===== config.mk =====
export PLATFORM = ihp-sg13g2
export DESIGN_NAME = dmem_arbiter
export DESIGN_NICKNAME = d
export VERILOG_FILES = /design/src/rtl/dmem_arb_pkg.sv /design/src/rtl/dmem_arbiter_rr_arb2.sv /design/src/rtl/dmem_arbiter.sv
export SDC_FILE = /design/constraint.sdc
export NUM_CORES = 1
export LEC_CHECK = 0
export ABC_CLOCK_PERIOD_IN_PS = 800
export BUFFER_PORTS_ARGS = -buffer_cell sg13g2_buf_2
export CAP_MARGIN = 20
export CORE_ASPECT_RATIO = 1.75
export CORE_MARGIN = 20
export CORE_UTILIZATION = 35
export CTS_CLUSTER_SIZE = 5
export DETAILED_ROUTE_END_ITERATION = 10
export GPL_TIMING_DRIVEN = 0
export SLEW_MARGIN = 20
export SYNTH_ARGS = -nofsm -noshare
export SYNTH_HDL_FRONTEND = slang
export SYNTH_SLANG_ARGS = --single-unit

===== constraint.sdc =====
create_clock -name clk -period 0.8 [get_ports clk]
set_input_delay 0.04 -clock clk [delete_from_list [all_inputs] [get_ports clk]]
set_output_delay 0.04 -clock clk [all_outputs]
set_load 0.01 [all_outputs]

===== src/rtl/dmem_arb_pkg.sv =====
// Shared types and default sizing for the data-memory arbiter.
package dmem_arb_pkg;

   localparam int DATA_W_DEF    = 32;
   localparam int ADDR_W_DEF    = 32;
   localparam int MEM_DEPTH_DEF = 128;

   // Transaction sequencer states.
   typedef enum logic [1:0] {
      IDLE   = 2'd0,
      ACCESS = 2'd1,
      RESP   = 2'd2
   } arb_state_e;

   // Requester index: 0 = load/store port, 1 = debug/DMA port.
   typedef logic port_idx_t;

   // Convert a one-hot grant into a port index (port 1 only when gnt is exactly 2'b10).
   function automatic port_idx_t onehot_to_idx(input logic [1:0] gnt);
      return (gnt == 2'b10) ? 1'b1 : 1'b0;
   endfunction

endpackage


===== src/rtl/dmem_arbiter_rr_arb2.sv =====
// Two-requester round-robin grant, purely combinational.
// On a tie the port that did not win last time is granted.
module rr_arb2
   import dmem_arb_pkg::*;
(
   input  logic [1:0] req,
   input  port_idx_t  last_grant,
   output logic [1:0] gnt
);

   // Single requester passes straight through; a tie goes to the other port.
   always_comb begin
      gnt = req;
      if (req == 2'b11) begin
         gnt = (last_grant == 1'b1) ? 2'b01 : 2'b10;
      end
   end

endmodule


===== src/rtl/dmem_arbiter.sv =====
// Two-port round-robin arbiter and sequencer for the single-cycle data memory.
// Every access runs IDLE -> ACCESS -> RESP, so the memory sees exactly one
// strobe per transaction and every output comes straight from a flop.
//
//   state  | meaning
//   -------+------------------------------------------------------------
//   IDLE   | waiting for a request; grant and latch the winner's command
//   ACCESS | strobe presented to memory (suppressed when out of range)
//   RESP   | ack/err pulse on the granted port; requests are ignored
module dmem_arbiter
   import dmem_arb_pkg::*;
#(
   parameter int DATA_W    = DATA_W_DEF,
   parameter int ADDR_W    = ADDR_W_DEF,
   parameter int MEM_DEPTH = MEM_DEPTH_DEF
) (
   input  logic              clk,
   input  logic              reset,

   input  logic              p0_req,
   input  logic              p0_we,
   input  logic [ADDR_W-1:0] p0_addr,
   input  logic [DATA_W-1:0] p0_wdata,
   output logic              p0_ack,
   output logic [DATA_W-1:0] p0_rdata,
   output logic              p0_err,

   input  logic              p1_req,
   input  logic              p1_we,
   input  logic [ADDR_W-1:0] p1_addr,
   input  logic [DATA_W-1:0] p1_wdata,
   output logic              p1_ack,
   output logic [DATA_W-1:0] p1_rdata,
   output logic              p1_err,

   output logic [ADDR_W-1:0] mem_addr,
   output logic [DATA_W-1:0] mem_wdata,
   output logic              mem_we,
   output logic              mem_re,
   input  logic [DATA_W-1:0] mem_rdata
);

   // One extra bit so the range compare never truncates the address or depth.
   localparam logic [ADDR_W:0] DEPTH_EXT = (ADDR_W+1)'(MEM_DEPTH);

   arb_state_e                 state_q, state_d;
   port_idx_t                  last_grant_q, last_grant_d;
   port_idx_t                  gnt_port_q, gnt_port_d;

   logic                       lat_we_q, lat_we_d;
   logic [ADDR_W-1:0]          lat_addr_q, lat_addr_d;
   logic [DATA_W-1:0]          lat_wdata_q, lat_wdata_d;
   logic                       in_range_q, in_range_d;

   logic                       mem_we_q, mem_we_d;
   logic                       mem_re_q, mem_re_d;

   logic [1:0]                 ack_q, ack_d;
   logic [1:0]                 err_q, err_d;
   logic [1:0][DATA_W-1:0]     rdata_q, rdata_d;

   logic [1:0]                 req_vec;
   logic [1:0]                 gnt;
   port_idx_t                  sel;
   logic                       sel_we;
   logic [ADDR_W-1:0]          sel_addr;
   logic [DATA_W-1:0]          sel_wdata;
   logic                       sel_in_range;

   assign req_vec = {p1_req, p0_req};

   rr_arb2 u_rr_arb2 (
      .req        (req_vec),
      .last_grant (last_grant_q),
      .gnt        (gnt)
   );

   // Mux the winning requester's command so it can be latched in IDLE.
   always_comb begin
      sel          = onehot_to_idx(gnt);
      sel_we       = sel ? p1_we    : p0_we;
      sel_addr     = sel ? p1_addr  : p0_addr;
      sel_wdata    = sel ? p1_wdata : p0_wdata;
      sel_in_range = ({1'b0, sel_addr} < DEPTH_EXT);
   end

   // Next-state and next-output logic for the three-state sequencer.
   always_comb begin
      state_d      = state_q;
      last_grant_d = last_grant_q;
      gnt_port_d   = gnt_port_q;
      lat_we_d     = lat_we_q;
      lat_addr_d   = lat_addr_q;
      lat_wdata_d  = lat_wdata_q;
      in_range_d   = in_range_q;
      rdata_d      = rdata_q;
      mem_we_d     = 1'b0;
      mem_re_d     = 1'b0;
      ack_d        = 2'b00;
      err_d        = 2'b00;

      case (state_q)
         IDLE: begin
            if (|req_vec) begin
               state_d      = ACCESS;
               gnt_port_d   = sel;
               last_grant_d = sel;
               lat_we_d     = sel_we;
               lat_addr_d   = sel_addr;
               lat_wdata_d  = sel_wdata;
               in_range_d   = sel_in_range;
               // Strobe is registered here so it is live for the whole ACCESS cycle.
               mem_we_d     = sel_we  & sel_in_range;
               mem_re_d     = !sel_we & sel_in_range;
            end
         end

         ACCESS: begin
            state_d            = RESP;
            ack_d[gnt_port_q]  = 1'b1;
            err_d[gnt_port_q]  = !in_range_q;
            if (!in_range_q) begin
               rdata_d[gnt_port_q] = '0;
            end else if (!lat_we_q) begin
               rdata_d[gnt_port_q] = mem_rdata;
            end
         end

         RESP: begin
            state_d = IDLE;
         end

         default: begin
            state_d = IDLE;
         end
      endcase
   end

   // State and datapath registers; reset drops any in-flight transaction.
   always_ff @(posedge clk or negedge reset) begin
      if (!reset) begin
         state_q      <= IDLE;
         last_grant_q <= 1'b1;
         gnt_port_q   <= 1'b0;
         lat_we_q     <= 1'b0;
         lat_addr_q   <= '0;
         lat_wdata_q  <= '0;
         in_range_q   <= 1'b0;
         mem_we_q     <= 1'b0;
         mem_re_q     <= 1'b0;
         ack_q        <= 2'b00;
         err_q        <= 2'b00;
         rdata_q      <= '0;
      end else begin
         state_q      <= state_d;
         last_grant_q <= last_grant_d;
         gnt_port_q   <= gnt_port_d;
         lat_we_q     <= lat_we_d;
         lat_addr_q   <= lat_addr_d;
         lat_wdata_q  <= lat_wdata_d;
         in_range_q   <= in_range_d;
         mem_we_q     <= mem_we_d;
         mem_re_q     <= mem_re_d;
         ack_q        <= ack_d;
         err_q        <= err_d;
         rdata_q      <= rdata_d;
      end
   end

   assign mem_addr  = lat_addr_q;
   assign mem_wdata = lat_wdata_q;
   assign mem_we    = mem_we_q;
   assign mem_re    = mem_re_q;

   assign p0_ack    = ack_q[0];
   assign p1_ack    = ack_q[1];
   assign p0_err    = err_q[0];
   assign p1_err    = err_q[1];
   assign p0_rdata  = rdata_q[0];
   assign p1_rdata  = rdata_q[1];

endmodule


==> results of run 1 <==
worst max-delay path: cells and delay by family, from the launching register on:
family          cells  cell delay (ps)
compound gates      2              230
buf+inv             5              440
flops               1              180
simple gates        2              220
layout make-up:
class	instances	area, µm²	share of cell area (%)
plain buffers	26	909	4.40
clock buffers	49	1500	7.28
clock inverters	12	65.3	0.316
inverters	67	365	1.77
multi-input cells	239	3530	17.1
flip-flops and latches	140	6860	33.2
repair buffers	565	7430	36.0
metal layers:
metal	routed length [µm]	vias to the layer above	global-route usage (%)	part of all wire, %
Metal1	-	3029	-	-
Metal2	20300	3017	25.7	54
Metal3	16000	230	14.6	42
Metal4	1640	6	0.517	4.3
Metal5	36	-	0	0.095
path summary, 6_finish.rpt:
path	to	slack (ps)
max	p0_rdata[15]$_DFFE_PN0P_	-400
min	mem_addr[31]$_DFFE_PN0P_	50
max reg2reg	p0_rdata[15]$_DFFE_PN0P_	-400
min reg2reg	mem_addr[31]$_DFFE_PN0P_	300
max in group asynchronous	mem_addr[3]$_DFFE_PN0P_	70
min in group asynchronous	mem_we$_DFF_PN0_	180
cell usage in the layout, fill, tap and decap left out, drive strengths merged:
cell           n
dlygate4sd3  164
a22oi         64
nor2          10
nand4          2
nand2b         3
dfrbpq       140
mux2         129
and2           1
nand2          5
nor2b          2
nand3b         2
a21o           2
inv           79
nor4          12
buf          476
nor3           2
o21ai          2
a21oi          2
or2            1
cells by family (layout without fill, tap and decap cells):
kind of cell    count (synthesis)  after routing
flops                         140            140
buf+inv                        96            719
simple gates                   40             40
compound gates                 70             70
mux                           129            129
state kept, by name (all words and copies together) (netlist names):
signal	count
ack_q	2
err_q	2
gnt_port_q	1
in_range_q	1
last_grant_q	1
lat_we_q	1
mem_addr	32
mem_re	1
mem_wdata	32
mem_we	1
p0_rdata	32
p1_rdata	32
state_q	2
where the power goes:
group / total, mW / internal [mW] / switching, mW
Sequential: 12.7 / 12.0 / 0.674
Combinational: 9.43 / 6.12 / 3.31
Clock: 8.55 / 5.97 / 2.58
timing repair:
item	in CTS	in global routing
setup endpoints to repair	150	155
pin swaps	12	20
gates resized for setup	117	43
hold endpoints to repair	132	1
setup buffers	48	15
hold buffers	162	2
==> flow_summary.yaml, run 1 <==
timing:
  finalSetupTns_ps: -33500
  holdWs_ps: 50.0
  drv_slew: 0
  grt_setup_unrepaired: "true"
  fanout_violations: 1
  setup_viol: 138
  fin_skew_ps: 9.21
  tightest_slew_ps: 298
  setup_ws_ps: -404
  fin_crit_sh_pct: 151
  hold_viol_final: 0
  period_minus_slack_ps: 1200
  slew_headroom_pct: 88.1
  fmax_mhz: 831
die:
  dieArea_um2: 49300
  tap_cells: 0
  core_um2: 31900
  pin_count: 300
  die_x_um: 177
  core.rowCount: 62
  die_h_um: 279
  start_util_pct: 35.8
layout:
  stdcell_count: 1098
  final_area_um2: 20700
  fin_nets: 1254
  synthToLayoutAreaGrowth_pct: 80.7
  fin_util_pct: 64.7
  antennaDiodeCount: 0
  final.fill_count: 1324
  drive_above_1_share_pct: 40.7
global_routing:
  grt_first_pass_wirelength_um: 52700
  antenna_found_initial: 0
  grt_use_total_pct: 9.87
  grt_max_degree: 17
  grt_pass1_vias: 6557
  overflow: 0
run_status:
  status: "finished with violations"
  violations: "max-fanout violations, negative setup slack"
setup_path:
  reg2reg_depth: 9
  crit_required_ps: 1030
  path_class: "reg -> reg"
  path_cells: "nor2b_2, nand2b_2, buf_1, a21o_1, buf_8, buf_16, buf_16, a22oi_1, inv_1"
  end_kind: "flop"
  r2r_start: "state_q[0]$_DFFE_PN0P_"
  cp-startpoint: "state_q[0]$_DFFE_PN0P_"
  cp_max_fo: 8
  arrival_ps: 1440
  critPathLaunchType: "flop"
  cpMostUsedCell: "buf_16"
  cpPeakStageDelay_ps: 180
  slowest_stage: "dfrbpq_1"
yosys:
  synth_compound_area_share_pct: 6.61
  yosys-top-cells-area: "dfrbpq_1 (60%), mux2_1 (20%), a22oi_1 (6.1%)"
  synth_cell_type_count: 25
  yosys.area_share.simple_pct: 3.44
  synth-seq-cells: 140
  synth_xor_area_share_pct: 0
  synth-warning-count: 1
  synth_comb_area_leader: "multiplexers"
  synth_nets: 641
  synthTopCellsByCount: "dfrbpq_1 (140), mux2_1 (129), inv_1 (67)"
  netlist_instances: 475
  avgSynthCellArea_um2: 24.1
  seq_area_frac_synth_pct: 60.0
  synth_area_leader_cell: "dfrbpq_1"
  syn-cell-area_um2: 11400
  synth_ff_type: "dfrbpq_1"
  synthMuxAreaShare_pct: 20.5
  yosysMostFrequentCell: "dfrbpq_1"
  yosysTopAreaCellShare_pct: 60.0
route:
  drc: 0
  vias_per_cell: 5.72
  drt_wl_total_um: 38000
  drt-initial-drc-count: 337
  first_pass_iters: 5
  wl_per_cell_um: 34.6
  num_vias: 6282
  detail-route-antenna-nets: 0
clocking:
  root_buffer: "buf_8"
  cts_made_buffers: 49
  cts_tree: "built"
  clock_latency_ps: 370
  clk_pin_slew_ps: 30
  clockBufferDepth: 3
  ctsHtreeMaxLevel: 5
  cts_sinks: 140
pwr:
  ir_worst_vdd_mv: 10.6
  finalPower_mw: 30.7
  powerDensity_nw_per_um2: 1490
  leakage_nw: 982
place:
  dp.cells: 825
  dp_hpwl_um: 24700
  dp_slack_ps: -858
  portBuffers: 299
  dpl_cell_area_um2: 14600
  place_congestion: 0.616
min_path:
  worstHoldPathCells: 5
  hp-start: "p1_req"
  hold_class: "in -> reg"
run:
  maxCapViolations: 0
Note: power is estimated with default switching activity, not from simulation.
==> inputs of run 2 (changes only) <==
==> constraint.sdc (replaced) <==
create_clock -name clk -period 0.8 [get_ports clk]
set_input_delay 0.08 -clock clk [delete_from_list [all_inputs] [get_ports clk]]
set_output_delay 0.08 -clock clk [all_outputs]
set_load 0.01 [all_outputs]
==> flow_summary.yaml, run 2 (synthesized netlist as in run 1, its figures left out) <==
run_status:
  status: "finished with violations"
  violations: "max-fanout violations, negative setup slack"
pwr:
  swShare_pct: 21.1
  internal-power_mw: 24.1
  leakage_nw: 994
  powerDensity_nw_per_um2: 1510
  pwr-share-clk_pct: 27.9
  ir_worst_vdd_mv: 12.4
  comb_power_share_pct: 30.6
  power.share.sequential_pct: 41.5
  power.switching_mw: 6.45
layout:
  fin_util_pct: 63.4
  layout_common_cells: "buf_2 (309), dlygate4sd3_1 (139), dfrbpq_1 (136)"
  antennaDiodeCount: 0
  fin_nets: 1227
  layout_commonest_cell: "buf_2"
  drive_above_1_share_pct: 41.7
  final.fill_count: 1382
  synthToLayoutAreaGrowth_pct: 77.1
setup_path:
  arrival_ps: 1380
  cpPeakStageDelay_ps: 180
  cp_max_fo: 8
  cp-startpoint: "state_q[0]$_DFFE_PN0P_"
  r2r_slack_ps: -330
  critPathLaunchType: "flop"
  reg2reg_depth: 9
  r2r_start: "state_q[0]$_DFFE_PN0P_"
  cpMostUsedCell: "buf_16"
  end_kind: "flop"
  path_class: "reg -> reg"
  path_cells: "nor2b_2, nand2b_2, buf_1, a21o_1, buf_8, buf_16, buf_16, a22oi_1, inv_1"
  crit_required_ps: 1050
  r2r_end: "p0_rdata[15]$_DFFE_PN0P_"
  slowest_stage: "dfrbpq_1"
  endpoint: "p0_rdata[15]$_DFFE_PN0P_"
timing:
  fmax_mhz: 882
  fanout_violations: 1
  finalSetupTns_ps: -33440
  holdWs_ps: 23.4
  hold_viol_final: 0
  slew_headroom_pct: 85.9
  drv_slew: 0
  setup_ws_ps: -334
  period_minus_slack_ps: 1130
  tightest_slew_ps: 354
  grt_setup_unrepaired: "true"
  fin_skew_ps: 7.28
  fin_crit_sh_pct: 142
  setup_viol: 139
die:
  dieArea_um2: 49300
  pin_count: 300
  core_um2: 31900
  start_util_pct: 35.8
  die_h_um: 279
  die_x_um: 177
  tap_cells: 0
  core.rowCount: 62
clocking:
  clock_latency_ps: 360
  cts_sinks: 140
  cts_made_buffers: 49
  root_buffer: "buf_8"
  cts_tree: "built"
  clk_pin_slew_ps: 30
  ctsHtreeMaxLevel: 5
  clockBufferDepth: 3
global_routing:
  grt-busiest-layer: "Metal2"
  grt_pass1_vias: 6355
  grt_first_pass_wirelength_um: 50800
  gr-usage-metal2_pct: 24.8
  use_metal4_pct: 0.222
  grt_use_total_pct: 9.52
  grt_max_degree: 17
  grt_util_metal3_pct: 14.3
  antenna_found_initial: 0
  overflow: 0
route:
  wl_per_cell_um: 33.9
  num_vias: 5982
  drc: 0
  drt-initial-drc-count: 315
  first_pass_iters: 4
  detail-route-antenna-nets: 0
  drt_wl_total_um: 36300
  vias_per_cell: 5.59
min_path:
  hold_class: "in -> reg"
place:
  dp_hpwl_um: 24700
  portBuffers: 299
  place_congestion: 0.616
run:
  maxCapViolations: 0
-- run 2: changes by cell type in the layout (fill, tap and decap cells not counted), sizes merged --
cell	change
dlygate4sd3	-25
buf	-2
-- run 2: worst max-delay path, delay by kind of cell, from the launching register on --
kind            cells  cell delay, ps
compound gates      2             240
buf+inv             5             390
flops               1             180
simple gates        2             220
-- run 2: worst min-delay path by stage --
stage | cells past startpoint | startpoint | endpoint | slack, ps
floorplan | 0 | reset | ack_q[0]$_DFF_PN0_ | 180
global placement | 1 | state_q[1]$_DFFE_PN0P_ | state_q[1]$_DFFE_PN0P_ | 260
detailed placement | 3 | mem_rdata[25] | p1_rdata[25]$_DFFE_PN0P_ | 270
CTS | 3 | p0_addr[28] | mem_addr[28]$_DFFE_PN0P_ | 0.06
global route | 3 | p0_addr[28] | mem_addr[28]$_DFFE_PN0P_ | 2
finish | 3 | p0_addr[28] | mem_addr[28]$_DFFE_PN0P_ | 20
-- run 2: what timing repair did --
item | in CTS | in global routing
gates cloned | 0 | 0
endpoints found under the hold margin | 121 | 2
pin swaps | 12 | 20
resized for setup | 118 | 45
hold buffers | 137 | 2
setup endpoints to repair | 150 | 166
setup buffers | 48 | 13
-- run 2: area by class of cell --
cell class	instances	area [µm²]	area share, %
timing repair buffer	538	6990	34.6
sequential	140	6870	33.9
multi-input combinational	239	3520	17.4
clock buffer	49	1500	7.43
buffer	26	931	4.60
inverter	67	365	1.80
clock inverter	12	65.3	0.323
-- run 2: metal layers --
| metal | wire length, µm | share of wire (%) | up-vias |
|---|---|---|---|
| Metal1 | - | - | 2983 |
| Metal2 | 19300 | 53 | 2838 |
| Metal3 | 15600 | 43 | 157 |
| Metal4 | 1280 | 3.5 | 4 |
| Metal5 | 15 | 0.041 | - |
-- run 2: per-stage QoR --
stage | cells | instance area [µm²] | worst slack (ps) | power, mW
CTS | 1069 | 19800 | -271 | 30.2
detailed placement | 825 | 14600 | -858 | 19.2
global placement | 774 | 14200 | -1280 | 19.0
finish | 1071 | 20200 | -334 | 30.6
global route | 1071 | 20200 | -377 | 31.6
floorplan | 475 | 11500 | -99.3 | 16.4
-- run 2: power by group through the flow --
| stage | Sequential [mW] | Combinational [mW] | Clock [mW] |
|---|---|---|---|
| floorplan | 12.9 | 3.44 | 0 |
| global placement | 12.7 | 6.21 | 0 |
| detailed placement | 12.7 | 6.48 | 0 |
| CTS | 12.7 | 8.89 | 8.61 |
| global route | 12.8 | 9.82 | 8.95 |
| finish | 12.7 | 9.34 | 8.53 |
